--- src/rtl/lfsr_seq_ctrl.sv ---
// Sequencer for a 15-bit serial LFSR: optional seed load, prime, then a valid/ready bit stream.
// Optional zero-seed guard is enabled by defining LFSR_SEQ_CTRL_ZERO_GUARD_EN.
module lfsr_seq_ctrl #(
   parameter int CNT_W = 16
) (
   input  logic             clk,
   input  logic             reset,
   input  logic             start,
   input  logic             seed_load,
   input  logic [14:0]      seed,
   input  logic [CNT_W-1:0] length,
   output logic             lfsr_enable,
   output logic             lfsr_load,
   output logic             lfsr_data_in,
   input  logic             lfsr_data_out,
   output logic             bit_out,
   output logic             bit_valid,
   input  logic             bit_ready,
   output logic             busy,
   output logic             done,
   output logic             seed_err
);

   typedef enum logic [2:0] {
      S_IDLE  = 3'd0,
      S_LOAD  = 3'd1,
      S_PRIME = 3'd2,
      S_RUN   = 3'd3,
      S_DONE  = 3'd4
   } state_t;

   state_t           r_state;
   logic [3:0]       r_idx;
   logic [CNT_W-1:0] r_remain;
   logic [14:0]      r_seed;

   logic w_in_load;
   logic w_in_prime;
   logic w_in_run;
   logic w_accept;
   logic w_last;

   assign w_in_load  = (r_state == S_LOAD);
   assign w_in_prime = (r_state == S_PRIME);
   assign w_in_run   = (r_state == S_RUN);
   assign w_accept   = w_in_run && bit_ready;
   assign w_last     = (r_remain == CNT_W'(1));

   // The seed shadow shifts left during LOAD so its MSB is always the next bit to send.
   always_ff @(posedge clk) begin
      if (reset) begin
         r_state  <= S_IDLE;
         r_idx    <= 4'd0;
         r_remain <= '0;
         r_seed   <= 15'd0;
      end else begin
         case (r_state)
            S_IDLE: begin
               if (start) begin
                  r_remain <= length;
                  r_idx    <= 4'd14;
                  r_seed   <= seed;
`ifdef LFSR_SEQ_CTRL_ZERO_GUARD_EN
                  if (seed_load && (seed == 15'd0)) begin
                     r_seed <= 15'h0001;
                  end
`endif
                  if (length == '0) begin
                     r_state <= S_DONE;
                  end else if (seed_load) begin
                     r_state <= S_LOAD;
                  end else begin
                     r_state <= S_PRIME;
                  end
               end
            end
            S_LOAD: begin
               r_seed <= {r_seed[13:0], 1'b0};
               if (r_idx == 4'd0) begin
                  r_state <= S_PRIME;
               end else begin
                  r_idx <= r_idx - 4'd1;
               end
            end
            S_PRIME: begin
               r_state <= S_RUN;
            end
            S_RUN: begin
               if (w_accept) begin
                  if (w_last) begin
                     r_state <= S_DONE;
                  end else begin
                     r_remain <= r_remain - CNT_W'(1);
                  end
               end
            end
            S_DONE: begin
               r_state <= S_IDLE;
            end
            default: begin
               r_state <= S_IDLE;
            end
         endcase
      end
   end

`ifdef LFSR_SEQ_CTRL_ZERO_GUARD_EN
   logic r_seed_err;

   always_ff @(posedge clk) begin
      if (reset) begin
         r_seed_err <= 1'b0;
      end else begin
         r_seed_err <= (r_state == S_IDLE) && start && seed_load && (seed == 15'd0);
      end
   end

   assign seed_err = r_seed_err;
`else
   assign seed_err = 1'b0;
`endif

   // The final accepted bit leaves the LFSR parked so a follow-on request resumes seamlessly.
   assign lfsr_load    = w_in_load;
   assign lfsr_data_in = w_in_load & r_seed[14];
   assign lfsr_enable  = w_in_load | w_in_prime | (w_accept & ~w_last);

   assign bit_valid = w_in_run;
   assign bit_out   = w_in_run & lfsr_data_out;
   assign busy      = (r_state != S_IDLE);
   assign done      = (r_state == S_DONE);

endmodule

--- config.mk ---
export PLATFORM = ihp-sg13g2
export DESIGN_NAME = lfsr_seq_ctrl
export DESIGN_NICKNAME = d
export VERILOG_FILES = /design/src/rtl/lfsr_seq_ctrl.sv
export SDC_FILE = /design/constraint.sdc
export NUM_CORES = 1
export LEC_CHECK = 0
export BUFFER_PORTS_ARGS = -buffer_cell sg13g2_buf_4
export CORE_ASPECT_RATIO = 2
export CORE_MARGIN = 25
export CORE_UTILIZATION = 46
export CTS_CLUSTER_DIAMETER = 30
export DETAILED_ROUTE_END_ITERATION = 8
export GPL_TIMING_DRIVEN = 0
export PLACE_DENSITY = 0.69
export SLEW_MARGIN = 30
export SYNTH_ARGS = -nofsm -noshare
export SYNTH_HDL_FRONTEND = slang
export SYNTH_SLANG_ARGS = --single-unit
--- constraint.sdc ---
create_clock -name clk -period 1.2 [get_ports clk]
set_clock_uncertainty 0.15 [all_clocks]
set_input_delay 0.18 -clock clk [delete_from_list [all_inputs] [get_ports clk]]
set_output_delay 0.18 -clock clk [all_outputs]
set_load 0.03 [all_outputs]
* Word-level counts from Yosys, hierarchy flattened *
Index checks and enable logic that the tools add are counted.

operators by class
  add/subtract/negate cells = 2
  multiply operators = 0
  div/mod/pow operators = 0
  order comparisons = 0
  eq/ne operators = 11
  shifts and indexed selects = 0
  muxes and demuxes = 16
  bitwise logic cells = 6
  reductions and logical operators = 11

operators with widths
  kind                     count
  $mux W16                 3
  $pmux W16 S2             1
  $pmux W15 S2             1
  $eq A16 B1 Y1 const B    1
  $logic_not A16 Y1        1
  $sub A16 B1 Y16 const B  1
  $mux W15                 1
  $mux W3                  5
  $pmux W3 S4              1
  $mux W4                  2
  $pmux W4 S2              1
  $reduce_and A4 Y1        2
  $eq A3 B2 Y1 const B     2
  $ne A2 B1 Y1 const B     3
  $ne A2 B2 Y1 const B     3
  $logic_not A4 Y1         1
  $reduce_bool A2 Y1       2
  $sub A4 B1 Y4 const B    1
  $and A1 B1 Y1            3
  $eq A3 B1 Y1 const B     1
  $eq A3 B3 Y1 const B     1
  $logic_not A3 Y1         1
  $reduce_and A3 Y1        1
  $reduce_bool A3 Y1       1
  other kinds (5)          6

storage, ports and cells
  register bits = 38
  bits in latches = 0
  memory bits (writable) = 0
  bits in read-only memories = 0
  input port bits = 37
  output and inout port bits = 8
  word-level logic and storage cells = 50
  memories = 0

* Depth between registers and ports, before layout *
Gate-level depths: netlist of the first run.

  word-level depth = 4
  gate-level depth with buffers = 8
  depth with buffers taken out = 6

* Least setup slack after synthesis of the first run *
Ideal clock, no wire load.

  path kind = register -> register
  start = register r_state[1]
  end = register r_state[0]
  library setup time = 0.138 ns
  data arrival time = 1.018 ns
  data required time = 0.912 ns
  slack = -0.106 ns
  stages on the path, launching flop included = 8
  buffers on the path = 1
  period minus slack after synthesis = 1.306 ns
  cells stage by stage = dfrbpq_1 > buf_4 > nor2_2 > nand2_2 > inv_1 > a221oi_1 > and2_1 > a221oi_1

between the ends
  elaborated cells on any way between the ends = 11
  classes of those cells = eq/ne (7); mux (1); reduce/logical (3)

RTL lines
  element                             line  RTL
  start, declared                     32    state_t r_state;
  start signal, assigned              52    r_state <= S_IDLE;
  start signal, assigned              69    r_state <= S_DONE;
  start signal, assigned              71    r_state <= S_LOAD;
  $eq A3 B1 Y1 *                      -
  net lfsr_load                       13    output logic lfsr_load,
  $ne A2 B1 Y1 (no source line)       -
  $reduce_and A4 Y1 (no source line)  -

The timed path passes the listed nets; every way through them passes the cells marked *.
A chain may end at the register's enable or synchronous reset.

* Worst setup path after layout of the first run *
  start = register r_remain[15]
  end = output port lfsr_enable

between the ends
  longest elaborated chain between the ends = 4

ends and longest elaborated chain
  element                 line  RTL
  start, declared         34    logic [CNT_W-1:0] r_remain;
  start signal, assigned  60    r_remain <= length;
  start signal, assigned  93    r_remain <= r_remain - CNT_W'(1);
  $eq A16 B1 Y1           47    assign w_last = (r_remain == CNT_W'(1));
  $not A1 Y1              126   assign lfsr_enable = w_in_load | w_in_prime | (w_accept & ~w_last);
  $and A1 B1 Y1           126
  $or A1 B1 Y1            126
  end, declared           12    output logic lfsr_enable,

No other way between the ends.

==> summary.txt, run 1 <==
max_cap viols - 0
clock insertion delay at the later pin of the skew report - 0.23 ns
P per Cell Area - 980 nW/µm²
worst path arrival time - 1.17 ns
Fill cells - 447
final hold vios - 0
yosys warns - 1
Reg-to-Reg Start - r_remain[7]
drt first pass iters - 4
Layout area overhead - 51.2%
status - complete, but fails checks
mean number of vias per cell - 5.89
vias in the first global route - 2590
main combinational cell family by area after synthesis - simple AND/OR/NAND/NOR gates
Core Util, Final - 72.9%
synthesized cell area - 4570 µm²
hpwl dp - 8.61 mm
failing checks - negative setup slack
Worst Path Required - 0.87 ns
relative slew slack - 88.0%
Compound-Gate Fraction of Synth Area - 17.5%
CTS buffer count - 9
Root Buffer - buf_4
CTS sink cnt - 38
worst hold slack - 0.0378 ns
PortBufs - 42
I/O pin cnt - 45
Final Slew Violations - 0
DRC viols - 0
worst vdd ir - 9730 µV
initial DRC count - 214
crit path capture type - primary output
register bit count reported by yosys - 38
Tot Pwr - 0.00677 W
post-synthesis mux area share - 5.96%
Final #Nets - 497
RSZ-0062 raised after global routing - yes
hold_sp - length[0]
WL final - 12.0 mm
share of cells above drive strength 1 - 32.9%
Static Leak - 220 nW
wire per inst - 25.7 µm
Hold Crit Depth - 3
# rows - 36
Die Footprint - 23000 µm²
TNS Setup - -6.35 ns
width of the die - 120 µm
initial antenna violation count - 0
simple-gate share of the synthesized area - 28.8%
pins over their fanout limit - 0
worst reg2reg path endpoint - r_remain[2]
cells after synthesis - 310
register area share after synthesis - 40.8%
post-route minimum period - 1.50 ns
All-Layer GR Usage - 7.27%
Worst setup SP type - flop
CTS tree - built
R2R cell count - 10
gpl congestion - 0.525
final setup fails - 40
first-pass GRT wire length - 17.9 mm
Worst Tran Pin Value - 0.301 ns
Non-Filler Instances - 465
fmax - 0.665 GHz
worst min path class - primary input to flop
XOR/XNOR Fraction of Synth Area - 0%
critical path class - flop to primary output
reg2reg setup slack - -0.28 ns
part of the cycle the worst path needs - 125%
n_diodes - 0
Post-Place Cells - 405
Initial Util - 48.2%
Primary FF master, synth - dfrbpq_1
Die Y - 191 µm
crit-path max FO - 3
largest net degree at the start of global routing - 9
Post-Syn Area per Cell - 14.7 µm²
Core Region - 9470 µm²
hold endpoint - r_remain[0]
Clock transition at path regs - 0.04 ns
H-tree Lvls - 3
worst setup margin - -0.303 ns
tap cells - 0
Routed Antenna Nets - 0
number of distinct library cells after synthesis - 35
via count - 2737
grt ovf - 0
CTS max path bufs - 2
## Yosys cell counts, types with 2 or more instances
cell type	number	area share, %
buf_8	2	1.0
nand2b_1	8	1.6
nand3b_1	5	1.4
nand3_1	8	1.6
nor3_1	19	3.8
nor2_1	33	5.2
and2_1	9	1.8
nor4_2	3	1.4
or2_1	3	0.60
buf_2	3	0.60
or4_1	2	0.64
a21oi_2	11	3.5
mux2_1	15	6.0
nand4_1	2	0.48
nor2b_1	4	0.79
a21o_1	13	3.6
nor4_1	6	1.4
and3_1	3	0.83
inv_1	16	1.9
o21ai_1	29	5.8
nor2_2	2	0.48
a21oi_1	14	2.8
a221oi_1	5	1.6
buf_1	12	1.9
buf_4	4	1.3
dfrbpq_1	38	41
nand2_1	33	5.2
## per-layer routing
layer / GRT usage, % / routed length [µm] / up-vias
Metal3: 9.25 / 4410 / 135
Metal5: 0 / 0 / -
Metal1: - / - / 1383
Metal2: 20.0 / 6410 / 1219
Metal4: 1.18 / 1140 / 0
## worst max path at each step
stage	startpoint	end	slack, ns	depth (start not counted)
after floorplan	r_remain[7]	r_remain[10]	-0.07	7
after global placement	r_remain[5]	r_remain[2]	-0.30	7
after detailed placement	r_state[1]	r_remain[7]	-0.55	10
after CTS	r_remain[5]	lfsr_enable	-0.30	6
after global routing	r_remain[15]	lfsr_enable	-0.43	7
final	r_remain[15]	lfsr_enable	-0.30	7
## where the power goes
part           internal [W]  switching, W  total (W)
Clock              0.000327      0.000326   0.000653
Sequential          0.00226      0.000195    0.00246
Combinational       0.00202       0.00163    0.00366
Total               0.00461       0.00215    0.00677
## layout by cell type (no fill, tap or decap), types with 8 or more instances in the layout
| cell type | Yosys | layout |
|---|---|---|
| buf_16 | 0 | 8 |
| and2_1 | 9 | 8 |
| nor2_1 | 33 | 27 |
| buf_2 | 3 | 13 |
| nor2_2 | 2 | 8 |
| inv_1 | 16 | 16 |
| a21oi_1 | 14 | 12 |
| buf_8 | 2 | 27 |
| nand3_1 | 8 | 8 |
| o21ai_1 | 29 | 29 |
| dfrbpq_1 | 38 | 25 |
| mux2_1 | 15 | 15 |
| a21oi_2 | 11 | 13 |
| nor3_2 | 1 | 8 |
| buf_1 | 12 | 40 |
| tiehi | 1 | 38 |
| nand2_1 | 33 | 31 |
| a21o_1 | 13 | 13 |
| dfrbpq_2 | 0 | 13 |
| buf_4 | 4 | 49 |
| nor3_1 | 19 | 12 |
## kinds of logic after synthesis
family | after synthesis
other | 2
AO/OA/AOI/OAI | 73
buffers and inverters | 37
flip-flops | 38
multiplexers | 15
AND/OR/NAND/NOR | 145
## state kept, by name (all words and copies together) (netlist names)
name / cells
r_remain: 16
r_seed: 15
r_idx: 4
r_state: 3
## critical path, stage by stage (launching register included)
cell      delay (ns)
dfrbpq_1        0.20
nor4_2          0.17
nand3_1         0.11
buf_2           0.11
o21ai_1         0.09
nor2b_2         0.13
nor3_2          0.05
buf_8           0.08
## through the flow
| step | instance area [µm²] | setup slack [ns] |
|---|---|---|
| after CTS | 6620 | -0.301 |
| after floorplan | 4890 | -0.0650 |
| after detailed placement | 5610 | -0.547 |
| after global routing | 6910 | -0.430 |
| after global placement | 5500 | -0.302 |
| final | 6910 | -0.303 |
## cell type report
class	count	area (µm²)	area share (%)
plain buffers	20	319	4.62
inverters	16	105	1.52
tie cells	39	283	4.10
flip-flops and latches	38	1890	27.3
clock buffers	14	167	2.42
clock inverters	2	10.9	0.158
repair buffers	103	1630	23.6
multi-input cells	233	2500	36.2
## what timing repair did
action,CTS,global route
pin swaps,24,16
setup buffers,45,8
hold buffers,0,0
setup endpoints to repair,44,43
hold endpoints to repair,0,0
gates resized for setup,83,37
Note: power is estimated with default switching activity, not from simulation.
==> run 2, diff against run 1 <==
- BUFFER_PORTS_ARGS: -buffer_cell sg13g2_buf_4 -> -buffer_cell sg13g2_buf_1
==> run 2 against run 1 <==
  * The run still ends with negative setup slack unresolved
  * Register-to-register slack worse by 0.06 ns
  * Clock-buffer cell count unchanged
  * Utilization about the same
  * Via count increased by 1.8%
  * Largest cell class unchanged
  * Largest power group unchanged
  * Highest routed layer unchanged
==> summary.txt, run 2 (synthesized netlist as in run 1, its figures left out) <==
status - complete, but fails checks
failing checks - negative setup slack
PortBufs - 42
placed cell area - 5310 µm²
Die Footprint - 23000 µm²
worst vdd ir - 9120 µV
most used cell, CP - buf_8
DRC viols - 0
Clock transition at path regs - 0.05 ns
drt first pass iters - 4
Final #Nets - 512
Post-Place Cells - 405
Root Buffer - buf_4
WL final - 12.5 mm
Worst setup SP type - flop
Worst Tran Pin Value - 0.316 ns
final hold vios - 0
max_cap viols - 0
sequence of cells on the critical path - nor4_2 -> buf_2 -> buf_1 -> and3_1 -> a221oi_1 -> buf_4 -> buf_8 -> buf_16 -> buf_8 -> a21o_1 -> a21oi_2
Fill cells - 437
fmax - 0.649 GHz
post-route minimum period - 1.54 ns
max reg flops - 16
critical path's largest stage delay - 0.20 ns
RSZ-0062 raised after global routing - yes
CTS sink cnt - 38
most frequent cells in the layout - buf_1, tiehi, buf_8, nand2_1, o21ai_1
share of cells above drive strength 1 - 30.4%
Routed Antenna Nets - 0
CTS tree - built
width of the die - 120 µm
hpwl dp - 8.41 mm
final setup fails - 45
# rows - 36
wire per inst - 25.9 µm
reg2reg setup slack - -0.34 ns
Final Slew Violations - 0
Worst Path Required - 1.16 ns
Crit-path slowest cell - dfrbpq_2
Most flops, register - r_remain
vias in the first global route - 2624
Top Registers - r_remain x16, r_seed x15, r_idx x4
All-Layer GR Usage - 7.20%
largest net degree at the start of global routing - 9
Initial Util - 48.2%
CP Buf/Inv Count - 6
Non-Filler Instances - 480
Core Region - 9470 µm²
first-pass GRT wire length - 17.7 mm
part of the cycle the worst path needs - 128%
initial antenna violation count - 0
critical path class - flop to flop
Die Y - 191 µm
Static Leak - 219 nW
worst setup margin - -0.341 ns
TNS Setup - -8.95 ns
gpl congestion - 0.539
pre-CTS WS - -0.591 ns
Hold Buf Count CTS - 0
relative slew slack - 87.4%
initial DRC count - 250
I/O pin cnt - 45
crit path capture type - flop
H-tree Lvls - 3
delay-heaviest family, CP - buffers and inverters
CTS max path bufs - 2
Layout area overhead - 51.1%
n_diodes - 0
via count - 2785
tap cells - 0
worst min path class - primary input to flop
worst path arrival time - 1.50 ns
mean number of vias per cell - 5.80
clock insertion delay at the later pin of the skew report - 0.23 ns
Final Instance Area - 6900 µm²
crit-path max FO - 6
pins over their fanout limit - 0
commonest non-fill, non-tap cell in the layout - buf_1
grt ovf - 0
P per Cell Area - 1010 nW/µm²
CTS buffer count - 9
run 2: cell types whose count changed in the layout (fill, tap and decap cells not counted), sizes merged:
cell	delta
buf	+15
run 2: path summary, 6_finish.rpt:
| check | end | cells past startpoint | start |
|---|---|---|---|
| setup / recovery | r_remain[11] | 11 | r_remain[5] |
| hold / removal | r_remain[7] | 3 | length[7] |
| setup reg to reg | r_remain[11] | 11 | r_remain[5] |
| hold reg to reg | r_remain[14] | 2 | r_remain[14] |
run 2: worst register-to-register path, stage by stage (launching register included):
cell and delay, ns:
dfrbpq_2 0.20, nor4_2 0.18, buf_2 0.13, buf_1 0.07, and3_1 0.11, a221oi_1 0.08
buf_4 0.12, buf_8 0.08, buf_16 0.08, buf_8 0.07, a21o_1 0.11, a21oi_2 0.05
run 2: through the flow:
step / hold slack, ns / power (W) / util (%)
CTS: 0.0330 / 0.00626 / 67.4
global placement: 0.150 / 0.00451 / 54.8
detailed placement: 0.142 / 0.00462 / 56.0
floorplan: 0.122 / 0.00403 / -
finish: 0.0580 / 0.00698 / 72.9
global route: 0.0607 / 0.00733 / 72.9
run 2: where the power goes:
part           internal (W)  total, W  switching (W)
combinational       0.00212   0.00385        0.00173
clock              0.000327  0.000655       0.000328
sequential          0.00226   0.00247       0.000209
total               0.00471   0.00698        0.00226
run 2: per-layer routing:
| layer | vias to the layer above | GRT usage, % | wire, µm |
|---|---|---|---|
| Metal2 | 1220 | 19.6 | 6700 |
| Metal5 | - | 0 | 0 |
| Metal1 | 1403 | - | - |
| Metal3 | 162 | 9.14 | 4400 |
| Metal4 | 0 | 1.36 | 1350 |
run 2: area by class of cell:
cell class              count  area (µm²)  share of cell area, %
repair buffers            120        1590                   23.1
flip-flops and latches     38        1890                   27.3
multi-input cells         233        2600                   37.7
inverters                  16        98.0                   1.42
tie cells                  39         283                   4.10
plain buffers              18         261                   3.79
clock inverters             2        10.9                  0.158
clock buffers              14         167                   2.42
run 2: repair_timing:
item | 4_1_cts | 5_1_grt
gates resized for setup | 97 | 76
pin swaps | 24 | 30
setup buffers | 48 | 29
endpoints found under the setup margin | 44 | 45
cloned | 0 | 0
